## config.mk

```make
export PLATFORM = ihp-sg13g2
export DESIGN_NAME = ps2_scan_rx_flat
export DESIGN_NICKNAME = d
export VERILOG_FILES = /design/src/rtl/ps2_scan_rx_if.sv /design/src/rtl/ps2_scan_rx.sv /design/src/flat_wrapper.sv
export SDC_FILE = /design/constraint.sdc
export NUM_CORES = 1
export LEC_CHECK = 0
export BUFFER_PORTS_ARGS = -buffer_cell sg13g2_buf_2
export CAP_MARGIN = 10
export CORE_MARGIN = 20
export CORE_UTILIZATION = 52
export DETAILED_ROUTE_END_ITERATION = 10
export GPL_TIMING_DRIVEN = 0
export PLACE_DENSITY_LB_ADDON = 0.08
export RECOVER_POWER = 25
export SETUP_SLACK_MARGIN = 0.4
export SYNTH_ARGS = -nofsm -noshare
export SYNTH_HDL_FRONTEND = slang
export SYNTH_SLANG_ARGS = --single-unit
```

## constraint.sdc

```tcl
create_clock -name clk -period 1.15 [get_ports clk]
set_clock_uncertainty 0.05 [all_clocks]
set_input_delay 0 -clock clk [delete_from_list [all_inputs] [get_ports clk]]
set_output_delay 0 -clock clk [all_outputs]
set_load 0.03 [all_outputs]
```

## src/rtl/ps2_scan_rx_if.sv

```systemverilog
// ----------------------------------------------------------------------------
// ps2_scan_rx_if
// Scan-code bus between the PS/2 receiver (master, producer) and its
// consumers such as the seven-segment history display and the make/break
// LED shifter (slave).
//   code       [7:0]  last accepted byte, held until the next one
//   new_code          one-cycle strobe, high when code takes a new value
//   makeBreak         1 = make byte, 0 = F0 prefix or byte following F0
//   extended          1 = E0 prefix or byte following E0
//   frame_err         one-cycle strobe on parity, stop-bit or timeout error
// ----------------------------------------------------------------------------
interface ps2_scan_rx_if;
    logic [7:0] code;
    logic       new_code;
    logic       makeBreak;
    logic       extended;
    logic       frame_err;

    modport master (
        output code,
        output new_code,
        output makeBreak,
        output extended,
        output frame_err
    );

    modport slave (
        input  code,
        input  new_code,
        input  makeBreak,
        input  extended,
        input  frame_err
    );
endinterface

```

## src/rtl/ps2_scan_rx.sv

```systemverilog
// ----------------------------------------------------------------------------
// ps2_scan_rx
// Receives device-to-host PS/2 keyboard frames from the raw ps2_clk/ps2_data
// lines and publishes one byte per valid frame on the scan-code bus, with
// F0 (break) and E0 (extended) prefix tracking and a stall watchdog.
//   clk        system clock, all state changes on its rising edge
//   rst        asynchronous active-high reset
//   ps2_clk    raw PS/2 clock line, asynchronous to clk
//   ps2_data   raw PS/2 data line, asynchronous to clk
//   kbd        scan-code bus (master): code, new_code, makeBreak,
//              extended, frame_err -- all registered
// ----------------------------------------------------------------------------
module ps2_scan_rx #(
    parameter int unsigned FILTER_LEN     = 8,
    parameter int unsigned TIMEOUT_CYCLES = 100000
) (
    input  logic               clk,
    input  logic               rst,
    input  logic               ps2_clk,
    input  logic               ps2_data,
    ps2_scan_rx_if.master      kbd
);

    localparam int unsigned FCNT_W = $clog2(FILTER_LEN + 1);
    localparam int unsigned WDOG_W = $clog2(TIMEOUT_CYCLES + 1);
    localparam int unsigned BYTE_W = 8;
    localparam int unsigned BCNT_W = 3;

    localparam logic [BYTE_W-1:0] BRK_PREFIX = 8'hF0;
    localparam logic [BYTE_W-1:0] EXT_PREFIX = 8'hE0;

    typedef enum logic [1:0] {
        ST_IDLE   = 2'd0,
        ST_DATA   = 2'd1,
        ST_PARITY = 2'd2,
        ST_STOP   = 2'd3
    } state_e;

    // ------------------------------------------------------------------------
    // Input synchronisers and ps2_clk glitch filter
    // ------------------------------------------------------------------------
    logic              clk_meta_q, clk_sync_q;
    logic              dat_meta_q, dat_sync_q;
    logic              filt_clk_q, filt_clk_d;
    logic [FCNT_W-1:0] fcnt_q, fcnt_d;
    logic              fall_c;

    // Lines idle high, so synchronisers reset high to avoid a spurious edge.
    always_ff @(posedge clk or posedge rst) begin
        if (rst) begin
            clk_meta_q <= 1'b1;
            clk_sync_q <= 1'b1;
            dat_meta_q <= 1'b1;
            dat_sync_q <= 1'b1;
            filt_clk_q <= 1'b1;
            fcnt_q     <= '0;
        end else begin
            clk_meta_q <= ps2_clk;
            clk_sync_q <= clk_meta_q;
            dat_meta_q <= ps2_data;
            dat_sync_q <= dat_meta_q;
            filt_clk_q <= filt_clk_d;
            fcnt_q     <= fcnt_d;
        end
    end

    // Filtered level flips once FILTER_LEN consecutive samples disagree with it;
    // any agreeing sample restarts the run.
    always_comb begin
        filt_clk_d = filt_clk_q;
        fcnt_d     = '0;
        if (clk_sync_q != filt_clk_q) begin
            if (fcnt_q == FCNT_W'(FILTER_LEN - 1)) begin
                filt_clk_d = clk_sync_q;
            end else begin
                fcnt_d = fcnt_q + FCNT_W'(1);
            end
        end
    end

    // Fall is flagged in the cycle whose closing edge drops the filtered clock,
    // so data is sampled from the synchroniser in that same cycle.
    assign fall_c = filt_clk_q & ~filt_clk_d;

    // ------------------------------------------------------------------------
    // Frame FSM, watchdog and prefix tracking
    // ------------------------------------------------------------------------
    state_e            state_q, state_d;
    logic [BCNT_W-1:0] bit_cnt_q, bit_cnt_d;
    logic [BYTE_W-1:0] shift_q, shift_d;
    logic              par_q, par_d;
    logic [WDOG_W-1:0] wdog_q, wdog_d;
    logic              brk_pend_q, brk_pend_d;
    logic              ext_pend_q, ext_pend_d;
    logic [BYTE_W-1:0] code_q, code_d;
    logic              new_code_q, new_code_d;
    logic              mb_q, mb_d;
    logic              ext_q, ext_d;
    logic              ferr_q, ferr_d;

    always_ff @(posedge clk or posedge rst) begin
        if (rst) begin
            state_q    <= ST_IDLE;
            bit_cnt_q  <= '0;
            shift_q    <= '0;
            par_q      <= 1'b0;
            wdog_q     <= '0;
            brk_pend_q <= 1'b0;
            ext_pend_q <= 1'b0;
            code_q     <= '0;
            new_code_q <= 1'b0;
            mb_q       <= 1'b0;
            ext_q      <= 1'b0;
            ferr_q     <= 1'b0;
        end else begin
            state_q    <= state_d;
            bit_cnt_q  <= bit_cnt_d;
            shift_q    <= shift_d;
            par_q      <= par_d;
            wdog_q     <= wdog_d;
            brk_pend_q <= brk_pend_d;
            ext_pend_q <= ext_pend_d;
            code_q     <= code_d;
            new_code_q <= new_code_d;
            mb_q       <= mb_d;
            ext_q      <= ext_d;
            ferr_q     <= ferr_d;
        end
    end

    always_comb begin
        state_d    = state_q;
        bit_cnt_d  = bit_cnt_q;
        shift_d    = shift_q;
        par_d      = par_q;
        wdog_d     = wdog_q;
        brk_pend_d = brk_pend_q;
        ext_pend_d = ext_pend_q;
        code_d     = code_q;
        mb_d       = mb_q;
        ext_d      = ext_q;
        new_code_d = 1'b0;
        ferr_d     = 1'b0;

        // Watchdog only runs while a frame is in flight.
        if ((state_q == ST_IDLE) || fall_c) begin
            wdog_d = '0;
        end else begin
            wdog_d = wdog_q + WDOG_W'(1);
        end

        unique case (state_q)
            ST_IDLE: begin
                // A fall with data high is a line glitch, not a start bit.
                if (fall_c && !dat_sync_q) begin
                    state_d   = ST_DATA;
                    bit_cnt_d = '0;
                end
            end

            ST_DATA: begin
                if (fall_c) begin
                    shift_d = {dat_sync_q, shift_q[BYTE_W-1:1]};
                    if (bit_cnt_q == BCNT_W'(BYTE_W - 1)) begin
                        state_d = ST_PARITY;
                    end else begin
                        bit_cnt_d = bit_cnt_q + BCNT_W'(1);
                    end
                end
            end

            ST_PARITY: begin
                if (fall_c) begin
                    par_d   = dat_sync_q;
                    state_d = ST_STOP;
                end
            end

            ST_STOP: begin
                if (fall_c) begin
                    state_d = ST_IDLE;
                    if (dat_sync_q && (^{shift_q, par_q})) begin
                        new_code_d = 1'b1;
                        code_d     = shift_q;
                        if (shift_q == BRK_PREFIX) begin
                            mb_d       = 1'b0;
                            ext_d      = ext_pend_q;
                            brk_pend_d = 1'b1;
                        end else if (shift_q == EXT_PREFIX) begin
                            mb_d       = ~brk_pend_q;
                            ext_d      = 1'b1;
                            ext_pend_d = 1'b1;
                        end else begin
                            mb_d       = ~brk_pend_q;
                            ext_d      = ext_pend_q;
                            brk_pend_d = 1'b0;
                            ext_pend_d = 1'b0;
                        end
                    end else begin
                        ferr_d = 1'b1;
                    end
                end
            end

            default: begin
                state_d = ST_IDLE;
            end
        endcase

        // Stalled frame: abandon it. A coincident fall takes priority.
        if ((state_q != ST_IDLE) && !fall_c &&
            (wdog_q == WDOG_W'(TIMEOUT_CYCLES - 1))) begin
            state_d   = ST_IDLE;
            bit_cnt_d = '0;
            shift_d   = '0;
            wdog_d    = '0;
            ferr_d    = 1'b1;
        end
    end

    assign kbd.code      = code_q;
    assign kbd.new_code  = new_code_q;
    assign kbd.makeBreak = mb_q;
    assign kbd.extended  = ext_q;
    assign kbd.frame_err = ferr_q;

endmodule

```

## src/flat_wrapper.sv

```systemverilog
// flat-port wrapper written by rule: the top's interface ports become plain ports
module ps2_scan_rx_flat 
#(
    parameter int unsigned FILTER_LEN     = 8,
    parameter int unsigned TIMEOUT_CYCLES = 100000
)
  (clk, rst, ps2_clk, ps2_data, kbd_code, kbd_new_code, kbd_makeBreak, kbd_extended, kbd_frame_err);
  ps2_scan_rx_if kbd_i ();
  input  logic clk;
  input  logic rst;
  input  logic ps2_clk;
  input  logic ps2_data;
  output wire logic [$bits(kbd_i.code)-1:0] kbd_code;
  output wire logic [$bits(kbd_i.new_code)-1:0] kbd_new_code;
  output wire logic [$bits(kbd_i.makeBreak)-1:0] kbd_makeBreak;
  output wire logic [$bits(kbd_i.extended)-1:0] kbd_extended;
  output wire logic [$bits(kbd_i.frame_err)-1:0] kbd_frame_err;
  assign kbd_code = kbd_i.code;
  assign kbd_new_code = kbd_i.new_code;
  assign kbd_makeBreak = kbd_i.makeBreak;
  assign kbd_extended = kbd_i.extended;
  assign kbd_frame_err = kbd_i.frame_err;
  ps2_scan_rx #(.FILTER_LEN(FILTER_LEN), .TIMEOUT_CYCLES(TIMEOUT_CYCLES)) u_core (.clk(clk), .rst(rst), .ps2_clk(ps2_clk), .ps2_data(ps2_data), .kbd(kbd_i));
endmodule
```

==> results of run 1 <==
## placed cells by master, fill, tap and decap left out, types with 9 or more instances in the layout
cell      Yosys  final
buf_1         1     56
dfrbpq_1     54     35
buf_2         1     24
dfrbpq_2      0     19
nor2_1       30     17
inv_1        14     16
xnor2_1      15     15
nor2_2        1     14
xor2_1       13     13
mux2_1       13     13
buf_4         0     10
o21ai_1       9      9
nand2_1      14      9
## power by group
part,switching [mW],total [mW],internal [mW]
combinational,0.152,0.285,0.133
clock,0.395,0.728,0.333
sequential,0.0353,2.67,2.64
## area by class of cell
cell class | instances | area, µm² | area share
Sequential cell | 54 | 2680 | 0.470
Multi-Input combinational cell | 154 | 1830 | 0.322
Timing Repair Buffer | 85 | 827 | 0.145
Clock buffer | 13 | 160 | 0.0280
Buffer | 4 | 116 | 0.0204
Inverter | 14 | 76.2 | 0.0134
Clock inverter | 2 | 10.9 | 0.00191
## cells by family after synthesis
| family | synth area share |
|---|---|
| simple gates | 0.181 |
| compound gates | 0.0538 |
| buf+inv | 0.0312 |
| flops | 0.590 |
| xor+xnor | 0.0907 |
| mux | 0.0526 |
## stage by stage
step                power [mW]  TNS, ns  hold slack [ns]  instance area [µm²]   util
finish                    3.69    -3.19            0.142                 5700  0.708
global route              3.79    -6.07            0.145                 5700  0.708
CTS                       3.68    -3.06            0.143                 5430  0.674
detailed placement        2.90    -6.90           0.0593                 4830  0.599
global placement          2.89    -3.83           0.0583                 4740  0.588
floorplan                 2.85   -0.421         0.000838                 4600      -
## critical path, cell delays in order, from the launching register on
cell	delay (ns)
dfrbpq_1	0.20
xnor2_1	0.11
xnor2_1	0.12
xnor2_1	0.13
buf_1	0.10
buf_1	0.06
buf_1	0.06
buf_1	0.07
xnor2_1	0.09
nor2_1	0.06
o21ai_1	0.12
## what timing repair did
| action | CTS | global route |
|---|---|---|
| resized for setup | 23 | 25 |
| hold buffers | 2 | 0 |
| setup buffers | 34 | 22 |
| hold endpoints to repair | 2 | 0 |
| pin swaps | 19 | 18 |
| setup endpoints to repair | 54 | 55 |
## layer usage
metal   track usage  up-vias  wire length [µm]
Metal1            -     1007                 -
Metal2        0.146      810              4040
Metal3       0.0866       42              3040
Metal4            0        0               206
Metal5            0        -                 0
## final timing paths
kind / cells after the start / slack [ns] / from / to
min in group asynchronous: 4 / 0.21 / rst / u_core.wdog_q[8]
max: 10 / -0.17 / u_core.par_q / u_core.kbd.frame_err
min reg2reg: 0 / 0.14 / u_core.dat_meta_q / u_core.dat_sync_q
min: 0 / 0.14 / u_core.dat_meta_q / u_core.dat_sync_q
max reg2reg: 10 / -0.17 / u_core.par_q / u_core.kbd.frame_err
max in group asynchronous: 5 / 0.45 / rst / u_core.kbd.code[3]
## registers in the layout, summed over array words and instances, names as in the netlist, 2 cells and up
signal and count:
u_core.bit_cnt_q 3, u_core.fcnt_q 4, u_core.kbd.code 8, u_core.shift_q 8, u_core.state_q 2, u_core.wdog_q 17
==> impl_results.md, run 1 <==
- Sink Count: 54
- Root buffer cell: buf_4
- Area Overhead vs Synth: 27.3%
- Yosys top cell area share: 0.590
- MaxCap Viol Count: 0
- Synth warnings: 1
- Die height: 133 µm
- Worst-Skew Late Latency: 0.23 ns
- Pwr/cell area: 646 mW/mm²
- Crit path kind: reg2reg
- Total track usage: 0.0563
- Initial antenna violation count: 0
- CP Capture Type: register
- Worst-path fanout max: 2
- Minimum clock period: 1.32 ns
- H-tree Lvls: 3
- Core area: 0.00805 mm²
- Sequential share of the synthesized area: 0.590
- Outcome: finished, violations left
- Relative slew margins: 0.902
- First-pass GRT wire length: 11,300 µm
- Cells after Synth: 226
- Min-Delay Path Class: reg2reg
- Detailed Route Iter0 Violations: 78
- Cell type with the highest aggregate area in the netlist: dfrbpq_1
- PortBufs: 15
- Reg clk slew, reported paths: 0.05 ns
- DRC: 0
- WL/cell: 22.3 µm
- Initial core utilization: 0.556
- DIE WIDTH: 133 µm
- Largest net degree at the start of global routing: 9
- Final Hold Viols: 0
- Share of layout cells above drive strength 1: 0.310
- Failing checks: negative setup slack
- Most frequent cell after synthesis: dfrbpq_1
- Post-synth net total: 230
- Post-Synthesis Cell Area: 0.00448 mm²
- DIE AREA: 0.0176 mm²
- Netlist cell types: 31
- Clock Path Buffers: 2
- Max-fanout violation count: 0
- N_diodes: 0
- Num tapcells: 0
- Syn avg cell area: 19.8 µm²
- Most common library cells after synthesis: dfrbpq_1, nor2_1, xnor2_1, inv_1, nand2_1
- DRT Pass-1 Iters: 4
- Least-Margin Pin Slew: 0.245 ns
- CTS tree: done
- Row Count: 23
- Vias post-DR: 1,859
- DR vias/cell: 5.70
- Leakage: 186 nW
- Detailed Route WL: 7280 µm
- Maximum clock rate: 755 MHz
- Grt total ovfl: 0
- Vias in the first global route: 1,861
- GP Congestion: 0.469
- Nature of the critical path startpoint: register
- Post-route non-filler standard cell count: 326
- CP required: 1.19 ns
- Finish-stage setup viols: 33
- Cts bufs inserted: 9
- I/O pin count: 16
- Layout Nets: 326
- Layout filler cell count: 362
- Final worst slack: -0.175 ns
- Worst slack, placed: -0.438 ns
- ANT nets after route: 0
- Final Cycle Share: 1.15
- Final HPWL DP: 4530 µm
- Area contributors post-synth: dfrbpq_1, mux2_1, nor2_1, xnor2_1, xor2_1
- Ys flop type: dfrbpq_1
- RSZ-0062 raised after global routing: true
- Post-placement cell count: 253
- Arr. time, crit path: 1.37 ns
- Synthesized flop and latch total: 54
- Max-slew violations: 0
- Maximum vdd drop: 5780 µV
Note: power is estimated with default switching activity, not from simulation.
==> inputs of run 2 (changes only) <==
==> constraint.sdc (replaced) <==
create_clock -name clk -period 1.55 [get_ports clk]
set_clock_uncertainty 0.05 [all_clocks]
set_input_delay 0 -clock clk [delete_from_list [all_inputs] [get_ports clk]]
set_output_delay 0 -clock clk [all_outputs]
set_load 0.03 [all_outputs]
==> run 2 against run 1 <==
  * The run now ends clean
  * Critical path depth fell by 1
  * Utilization fell by 1.1 points
  * Global-route usage fell by 0.19 points
  * Combinational power fell by 23%
  * Sequential power fell by 26%
  * Worst setup slack improved by 0.43 ns
  * Register-to-register slack improved by 0.43 ns
  * Via count fell by 2.9%
  * Clock power fell by 24%
  * Sequential share of layout area rose by 0.66 points
  * First-iteration DRC count rose by 13%
  * Total power fell by 25%
  * Largest cell class unchanged
==> impl_results.md, run 2 (same netlist as run 1, synthesis figures left out) <==
- N_diodes: 0 (unchanged)
- GP Congestion: 0.478 (was 0.469)
- Switching share of power: 0.157 (was 0.158)
- Register share of total power: 0.720 (was 0.725)
- Setup TNS: 0 ns (was -3.19 ns)
- Post-DP Area: 0.00475 mm² (was 0.00483 mm²)
- Grt total ovfl: 0 (unchanged)
- Min-Delay Path Class: reg2reg (unchanged)
- CP required: 1.62 ns (was 1.19 ns)
- CP Capture Type: register (unchanged)
- Design area: 0.00562 mm² (was 0.00570 mm²)
- Crit path kind: reg2reg (unchanged)
- Reg clk slew, reported paths: 0.05 ns (about the same)
- Detailed Route Iter0 Violations: 88 (was 78)
- Final HPWL DP: 4390 µm (was 4530 µm)
- I/O pin count: 16 (unchanged)
- DIE AREA: 0.0176 mm² (unchanged)
- RSZ-0062 raised after global routing: true (unchanged)
- Clock Path Buffers: 2 (unchanged)
- P_sw: 433 µW (was 582 µW)
- Core area: 0.00805 mm² (unchanged)
- DRT Pass-1 Iters: 4 (unchanged)
- Reg-to-Reg Start: u_core.fcnt_q[2] (was u_core.par_q)
- Initial antenna violation count: 0 (unchanged)
- Maximum clock rate: 771 MHz (was 755 MHz)
- Nature of the critical path startpoint: register (unchanged)
- Most common cell after layout, fill and taps aside: buf_1 (unchanged)
- PortBufs: 15 (unchanged)
- Num tapcells: 0 (unchanged)
- DRC: 0 (unchanged)
- Area Overhead vs Synth: 25.3% (was 27.3%)
- DR vias/cell: 5.69 (was 5.70)
- Multi-input gate area: 0.00181 mm² (was 0.00183 mm²)
- Util after Layout: 0.697 (was 0.708)
- Least-Margin Pin Slew: 0.227 ns (was 0.245 ns)
- Leakage: 188 nW (was 186 nW)
- Outcome: complete, no violations (was finished, violations left)
- Layout Nets: 316 (was 326)
- Logic pwr share: 0.080 (was 0.077)
- Max-fanout violation count: 0 (unchanged)
- Final Hold Viols: 0 (unchanged)
- Sink Count: 54 (unchanged)
- Row Count: 23 (unchanged)
- WL/cell: 22.1 µm (was 22.3 µm)
- Minimum clock period: 1.30 ns (was 1.32 ns)
- ANT nets after route: 0 (unchanged)
- Clock Power Share: 0.200 (was 0.197)
- Layout filler cell count: 378 (was 362)
- Die height: 133 µm (unchanged)
- MaxCap Viol Count: 0 (unchanged)
- Hold Crit Start: u_core.clk_meta_q (was u_core.dat_meta_q)
- Maximum vdd drop: 3520 µV (was 5780 µV)
- Vias post-DR: 1,805 (was 1,859)
- Pint: 2.32 mW (was 3.11 mW)
- Launch point of the critical path: u_core.fcnt_q[2] (was u_core.par_q)
- Final Cycle Share: 0.836 (was 1.15)
- Initial core utilization: 0.556 (unchanged)
- Biggest register: u_core.wdog_q (unchanged)
- First-pass GRT wire length: 10,800 µm (was 11,300 µm)
- Storage element area: 0.00268 mm² (about the same)
- Root buffer cell: buf_4 (unchanged)
- Finish-stage setup viols: 0 (was 33)
- Largest net degree at the start of global routing: 9 (unchanged)
- Most frequent cells in the layout: buf_1, dfrbpq_1, buf_2, dfrbpq_2, nor2_2 (was buf_1, dfrbpq_1, buf_2, dfrbpq_2, nor2_1)
- CTS tree: done (unchanged)
- Vias in the first global route: 1,795 (was 1,861)
- Max-slew violations: 0 (unchanged)
- Max reg flops: 17 (unchanged)
- Share of layout cells above drive strength 1: 0.278 (was 0.310)
- H-tree Lvls: 3 (unchanged)
- Relative slew margins: 0.909 (was 0.902)
- Total track usage: 0.0544 (was 0.0563)
- Worst-path fanout max: 8 (was 2)
- Cts bufs inserted: 9 (unchanged)
- Worst-Skew Late Latency: 0.24 ns (was 0.23 ns)
- DIE WIDTH: 133 µm (unchanged)
- Arr. time, crit path: 1.37 ns (about the same)
- Pwr/cell area: 490 mW/mm² (was 646 mW/mm²)
- Detailed Route WL: 7000 µm (was 7280 µm)
## run 2: cell count changes in the layout (fill, tap and decap cells not counted), sizes merged
cell	delta
buf	-9
## run 2: metal layers
layer | vias up | part of all wire | GRT usage | routed length (µm)
Metal5 | - | 0 | 0 | 0
Metal1 | 986 | - | - | -
Metal2 | 797 | 0.55 | 0.137 | 3820
Metal3 | 22 | 0.44 | 0.0868 | 3050
Metal4 | 0 | 0.018 | 0 | 123
## run 2: final cells by class
cell class | count | share of cell area
sequential | 54 | 0.476
multi-input combinational | 154 | 0.323
timing repair buffer | 75 | 0.135
clock buffer | 14 | 0.0297
buffer | 4 | 0.0207
inverter | 14 | 0.0139
clock inverter | 2 | 0.00194
## run 2: timing repair
item,in CTS,in global routing
resized for setup,37,22
pin swaps,23,24
setup buffers,28,18
hold buffers,2,0
endpoints found under the setup margin,39,41
endpoints found under the hold margin,2,0
## run 2: worst max-delay path, cell delays in order, from the launching register on
cell and delay, ns:
dfrbpq_2 0.19, and3_2 0.16, nand4_1 0.09, buf_2 0.12
nor3_2 0.07, mux2_1 0.13, buf_8 0.09, buf_16 0.07
buf_16 0.07, mux2_1 0.15
## run 2: final timing paths
| kind | end | slack (ns) | cells past startpoint |
|---|---|---|---|
| max | u_core.kbd.makeBreak | 0.25 | 9 |
| max in group asynchronous | u_core.wdog_q[16] | 0.65 | 6 |
| min | u_core.clk_sync_q | 0.15 | 0 |
| min reg2reg | u_core.clk_sync_q | 0.15 | 0 |
| max reg2reg | u_core.kbd.makeBreak | 0.25 | 9 |
| min in group asynchronous | u_core.fcnt_q[1] | 0.22 | 4 |
## run 2: stage by stage
step / power, mW / instances / hold WS (ns) / setup slack, ns
after global placement: 2.13 / 241 / 0.0586 / 0.187
after floorplan: 2.10 / 226 / 0.000838 / 0.353
after global routing: 2.84 / 317 / 0.151 / 0.183
after CTS: 2.72 / 299 / 0.150 / 0.254
after detailed placement: 2.14 / 253 / 0.0583 / -0.0601
final: 2.75 / 317 / 0.148 / 0.253
## run 2: power by group through the flow
stage,clock network [mW],registers [mW],logic (mW)
final,0.551,1.98,0.219
after global routing,0.612,1.98,0.240
after CTS,0.565,1.98,0.171
after detailed placement,0,2.01,0.121
after global placement,0,2.01,0.113
after floorplan,0,2.01,0.0905
==> inputs of run 3 (changes only) <==
--- a/config.mk
+++ b/config.mk
@@ -5,6 +5,7 @@
 export SDC_FILE = /design/constraint.sdc
 export NUM_CORES = 1
 export LEC_CHECK = 0
+export ABC_AREA = 1
 export BUFFER_PORTS_ARGS = -buffer_cell sg13g2_buf_2
 export CAP_MARGIN = 10
 export CORE_MARGIN = 20
==> constraint.sdc (replaced) <==
create_clock -name clk -period 1.3 [get_ports clk]
set_clock_uncertainty 0.05 [all_clocks]
set_input_delay 0 -clock clk [delete_from_list [all_inputs] [get_ports clk]]
set_output_delay 0 -clock clk [all_outputs]
set_load 0.03 [all_outputs]
==> run 3 against run 2 <==
  * Clock power up 21%
  * Clock-buffer cell count unchanged
  * Highest routed layer is now Metal5
  * Global-route usage rose by 1.2 points
  * The run now ends with negative setup slack unresolved
  * First-iteration DRC count grew 91%
  * Synthesized cell count rose by 16%
  * Cell count is 32% higher
  * Largest power group unchanged
  * Critical endpoint is now u_core.kbd.frame_err
  * Register-to-register slack lost 0.49 ns
  * Design area rose by 13%
==> impl_results.md, run 3 <==
- MaxCap Viol Count: 0 (unchanged)
- Finish-stage setup viols: 38 (was 0)
- Maximum vdd drop: 4580 µV (was 3520 µV)
- Slowest CP cell: dfrbpq_2 (unchanged)
- Yosys top cell area share: 0.601 (was 0.590)
- Most common library cells after synthesis: dfrbpq_1, nand2_1, inv_1, nor2_1, o21ai_1 (was dfrbpq_1, nor2_1, xnor2_1, inv_1, nand2_1)
- Initial antenna violation count: 0 (unchanged)
- Relative slew margins: 0.902 (was 0.909)
- Final Hold Viols: 0 (unchanged)
- Worst path cell trace: xor2_1, xnor2_1, xnor2_1, and2_1, nor3_2, buf_1, buf_1, buf_1, buf_2, buf_1, buf_1, buf_1, buf_1, o21ai_1 (was and3_2, nand4_1, buf_2, nor3_2, mux2_1, buf_8, buf_16, buf_16, mux2_1)
- RSZ-0062 raised after global routing: true (unchanged)
- Synthesized flop and latch total: 54 (unchanged)
- Total track usage: 0.0664 (was 0.0544)
- Least-Margin Pin Slew: 0.245 ns (was 0.227 ns)
- Share of layout cells above drive strength 1: 0.337 (was 0.278)
- DRC: 0 (unchanged)
- Final Cycle Share: 1.18 (was 0.836)
- Nature of the critical path startpoint: register (unchanged)
- Min-Delay Path Class: reg2reg (unchanged)
- Die height: 132 µm (was 133 µm)
- Pwr/cell area: 564 mW/mm² (was 490 mW/mm²)
- Num tapcells: 0 (unchanged)
- Cell type with the highest aggregate area in the netlist: dfrbpq_1 (unchanged)
- Multi-input gate area: 0.00175 mm² (was 0.00181 mm²)
- Minimum clock period: 1.54 ns (was 1.30 ns)
- Syn avg cell area: 16.7 µm² (was 19.8 µm²)
- Top Family by Delay on Critical Path: buffers and inverters (unchanged)
- Ys flop type: dfrbpq_1 (unchanged)
- Reg clk slew, reported paths: 0.05 ns (about the same)
- Vias in the first global route: 2,208 (was 1,795)
- Slowest cell delay on critical path: 0.20 ns (was 0.19 ns)
- CP required: 1.36 ns (was 1.62 ns)
- ANT nets after route: 0 (unchanged)
- Layout filler cell count: 297 (was 378)
- PortBufs: 15 (unchanged)
- Area Overhead vs Synth: 43.9% (was 25.3%)
- Post-DP Area: 0.00478 mm² (was 0.00475 mm²)
- Mux contribution to synthesized area: 0.00825 (was 0.0526)
- WL/cell: 22.7 µm (was 22.1 µm)
- Most frequent cells in the layout: buf_1, buf_2, dfrbpq_1, nand2_1, inv_1 (was buf_1, dfrbpq_1, buf_2, dfrbpq_2, nor2_2)
- Core area: 0.00797 mm² (was 0.00805 mm²)
- Leakage: 153 nW (was 188 nW)
- Setup TNS: -4.39 ns (was 0 ns)
- Arr. time, crit path: 1.60 ns (was 1.37 ns)
- Max reg flops: 17 (unchanged)
- Crit path kind: reg2reg (unchanged)
- GP Congestion: 0.469 (was 0.478)
- Clock Path Buffers: 2 (unchanged)
- Worst-path fanout max: 2 (was 8)
- DRT Pass-1 Iters: 4 (unchanged)
- Sequential share of the synthesized area: 0.601 (was 0.590)
- Failing checks: negative setup slack
- Simple-gate share of the synthesized area: 0.238 (was 0.181)
- CP Capture Type: register (unchanged)
- DR vias/cell: 5.68 (was 5.69)
- Vias post-DR: 2,382 (was 1,805)
- Maximum clock rate: 650 MHz (was 771 MHz)
- Post-Synthesis Cell Area: 0.00440 mm² (was 0.00448 mm²)
- XOR/XNOR Fraction of Synth Area: 0.0297 (was 0.0907)
- DIE WIDTH: 132 µm (was 133 µm)
- DIE AREA: 0.0174 mm² (was 0.0176 mm²)
- Combinational family with the most area after synthesis: simple AND/OR/NAND/NOR gates (unchanged)
- Cells after Synth: 263 (was 226)
- Worst path bufs/invs: 8 (was 4)
- Sink Count: 54 (unchanged)
- Design area: 0.00633 mm² (was 0.00562 mm²)
- Outcome: finished, violations left (was complete, no violations)
- Grt total ovfl: 0 (unchanged)
- Most common cell after layout, fill and taps aside: buf_1 (unchanged)
- Layout Nets: 418 (was 316)
- Root buffer cell: buf_4 (unchanged)
- Initial core utilization: 0.552 (was 0.556)
- Critical path's most frequent cell: buf_1
- Detailed Route WL: 9530 µm (was 7000 µm)
- Synth warnings: 1 (unchanged)
- Post-synth net total: 267 (was 230)
- I/O pin count: 16 (unchanged)
- Row Count: 23 (unchanged)
- Storage element area: 0.00268 mm² (unchanged)
- Most frequent cell after synthesis: dfrbpq_1 (unchanged)
- Area contributors post-synth: dfrbpq_1, nand2_1, o21ai_1, nor2_1, inv_1 (was dfrbpq_1, mux2_1, nor2_1, xnor2_1, xor2_1)
- Worst-Skew Late Latency: 0.23 ns (was 0.24 ns)
- Final worst slack: -0.239 ns (was 0.253 ns)
- Cts bufs inserted: 9 (unchanged)
- Final HPWL DP: 4710 µm (was 4390 µm)
- Netlist cell types: 22 (was 31)
- Detailed Route Iter0 Violations: 168 (was 88)
- Largest net degree at the start of global routing: 9 (unchanged)
- First-pass GRT wire length: 13,000 µm (was 10,800 µm)
- Max-slew violations: 0 (unchanged)
- H-tree Lvls: 3 (unchanged)
- Max-fanout violation count: 0 (unchanged)
- N_diodes: 0 (unchanged)
- CTS tree: done (unchanged)
- Biggest register: u_core.wdog_q (unchanged)
- Compound-gate portion of the synthesized area: 0.0689 (was 0.0538)
==> run 3: cell families (layout without fill, tap and decap cells) <==
| kind of cell | count (synthesis) | in the layout |
|---|---|---|
| multiplexers | 2 | 2 |
| buffers and inverters | 40 | 196 |
| XOR/XNOR | 9 | 9 |
| flip-flops | 54 | 54 |
| AND/OR/NAND/NOR | 125 | 125 |
| AO/OA/AOI/OAI | 33 | 33 |
==> run 3: routing by layer <==
metal	vias up	routed length, µm	track usage
Metal3	106	3430	0.0920
Metal5	-	42	0
Metal1	1197	-	-
Metal2	1077	5210	0.182
Metal4	2	843	0.00378
==> run 3: worst paths after layout <==
| check | start | to | slack, ns | cells after the start |
|---|---|---|---|---|
| worst min register to register | u_core.clk_meta_q | u_core.clk_sync_q | 0.15 | 0 |
| max in group asynchronous | rst | u_core.kbd.code[0] | 0.50 | 6 |
| worst max register to register | u_core.shift_q[5] | u_core.kbd.frame_err | -0.24 | 14 |
| worst max-delay path | u_core.shift_q[5] | u_core.kbd.frame_err | -0.24 | 14 |
| min in group asynchronous | rst | u_core.wdog_q[5] | 0.23 | 4 |
| worst min-delay path | u_core.clk_meta_q | u_core.clk_sync_q | 0.15 | 0 |
==> run 3: cell type report <==
type | instances | area share
repair buffers | 140 | 0.221
plain buffers | 3 | 0.0146
flip-flops and latches | 54 | 0.423
inverters | 37 | 0.0367
clock inverters | 2 | 0.00172
clock buffers | 14 | 0.0264
multi-input cells | 169 | 0.277
==> run 3: timing repair <==
item / 4_1_cts / 5_1_grt
gates cloned: 0 / 0
pin swaps: 27 / 28
resized for setup: 44 / 56
endpoints found under the setup margin: 45 / 55
hold endpoints to repair: 2 / 0
setup buffers: 78 / 31
hold buffers: 2 / 0
==> run 3: report_power, final <==
part           internal, mW  switching, mW  total (mW)
sequential             2.35         0.0405        2.39
combinational         0.276          0.236       0.512
clock                 0.303          0.364       0.667
total                  2.93          0.640        3.57
==> run 3: metrics by stage <==
step	util	hold slack [ns]	power (mW)	worst slack, ns	cells
floorplan	-	0.000838	2.57	-0.171	263
CTS	0.735	0.148	3.43	-0.174	388
detailed placement	0.600	0.0616	2.63	-0.434	292
global route	0.794	0.147	3.70	-0.362	419
global placement	0.587	0.0584	2.62	-0.416	278
finish	0.794	0.148	3.57	-0.239	419
==> run 3: worst register-to-register path, stage delays in order (launching register included) <==
cell and delay [ns]:
dfrbpq_2 0.20, xor2_1 0.11, xnor2_1 0.11, xnor2_1 0.12
and2_1 0.11, nor3_2 0.12, buf_1 0.09, buf_1 0.06
buf_1 0.07, buf_2 0.08, buf_1 0.07, buf_1 0.06
buf_1 0.06, buf_1 0.06, o21ai_1 0.05
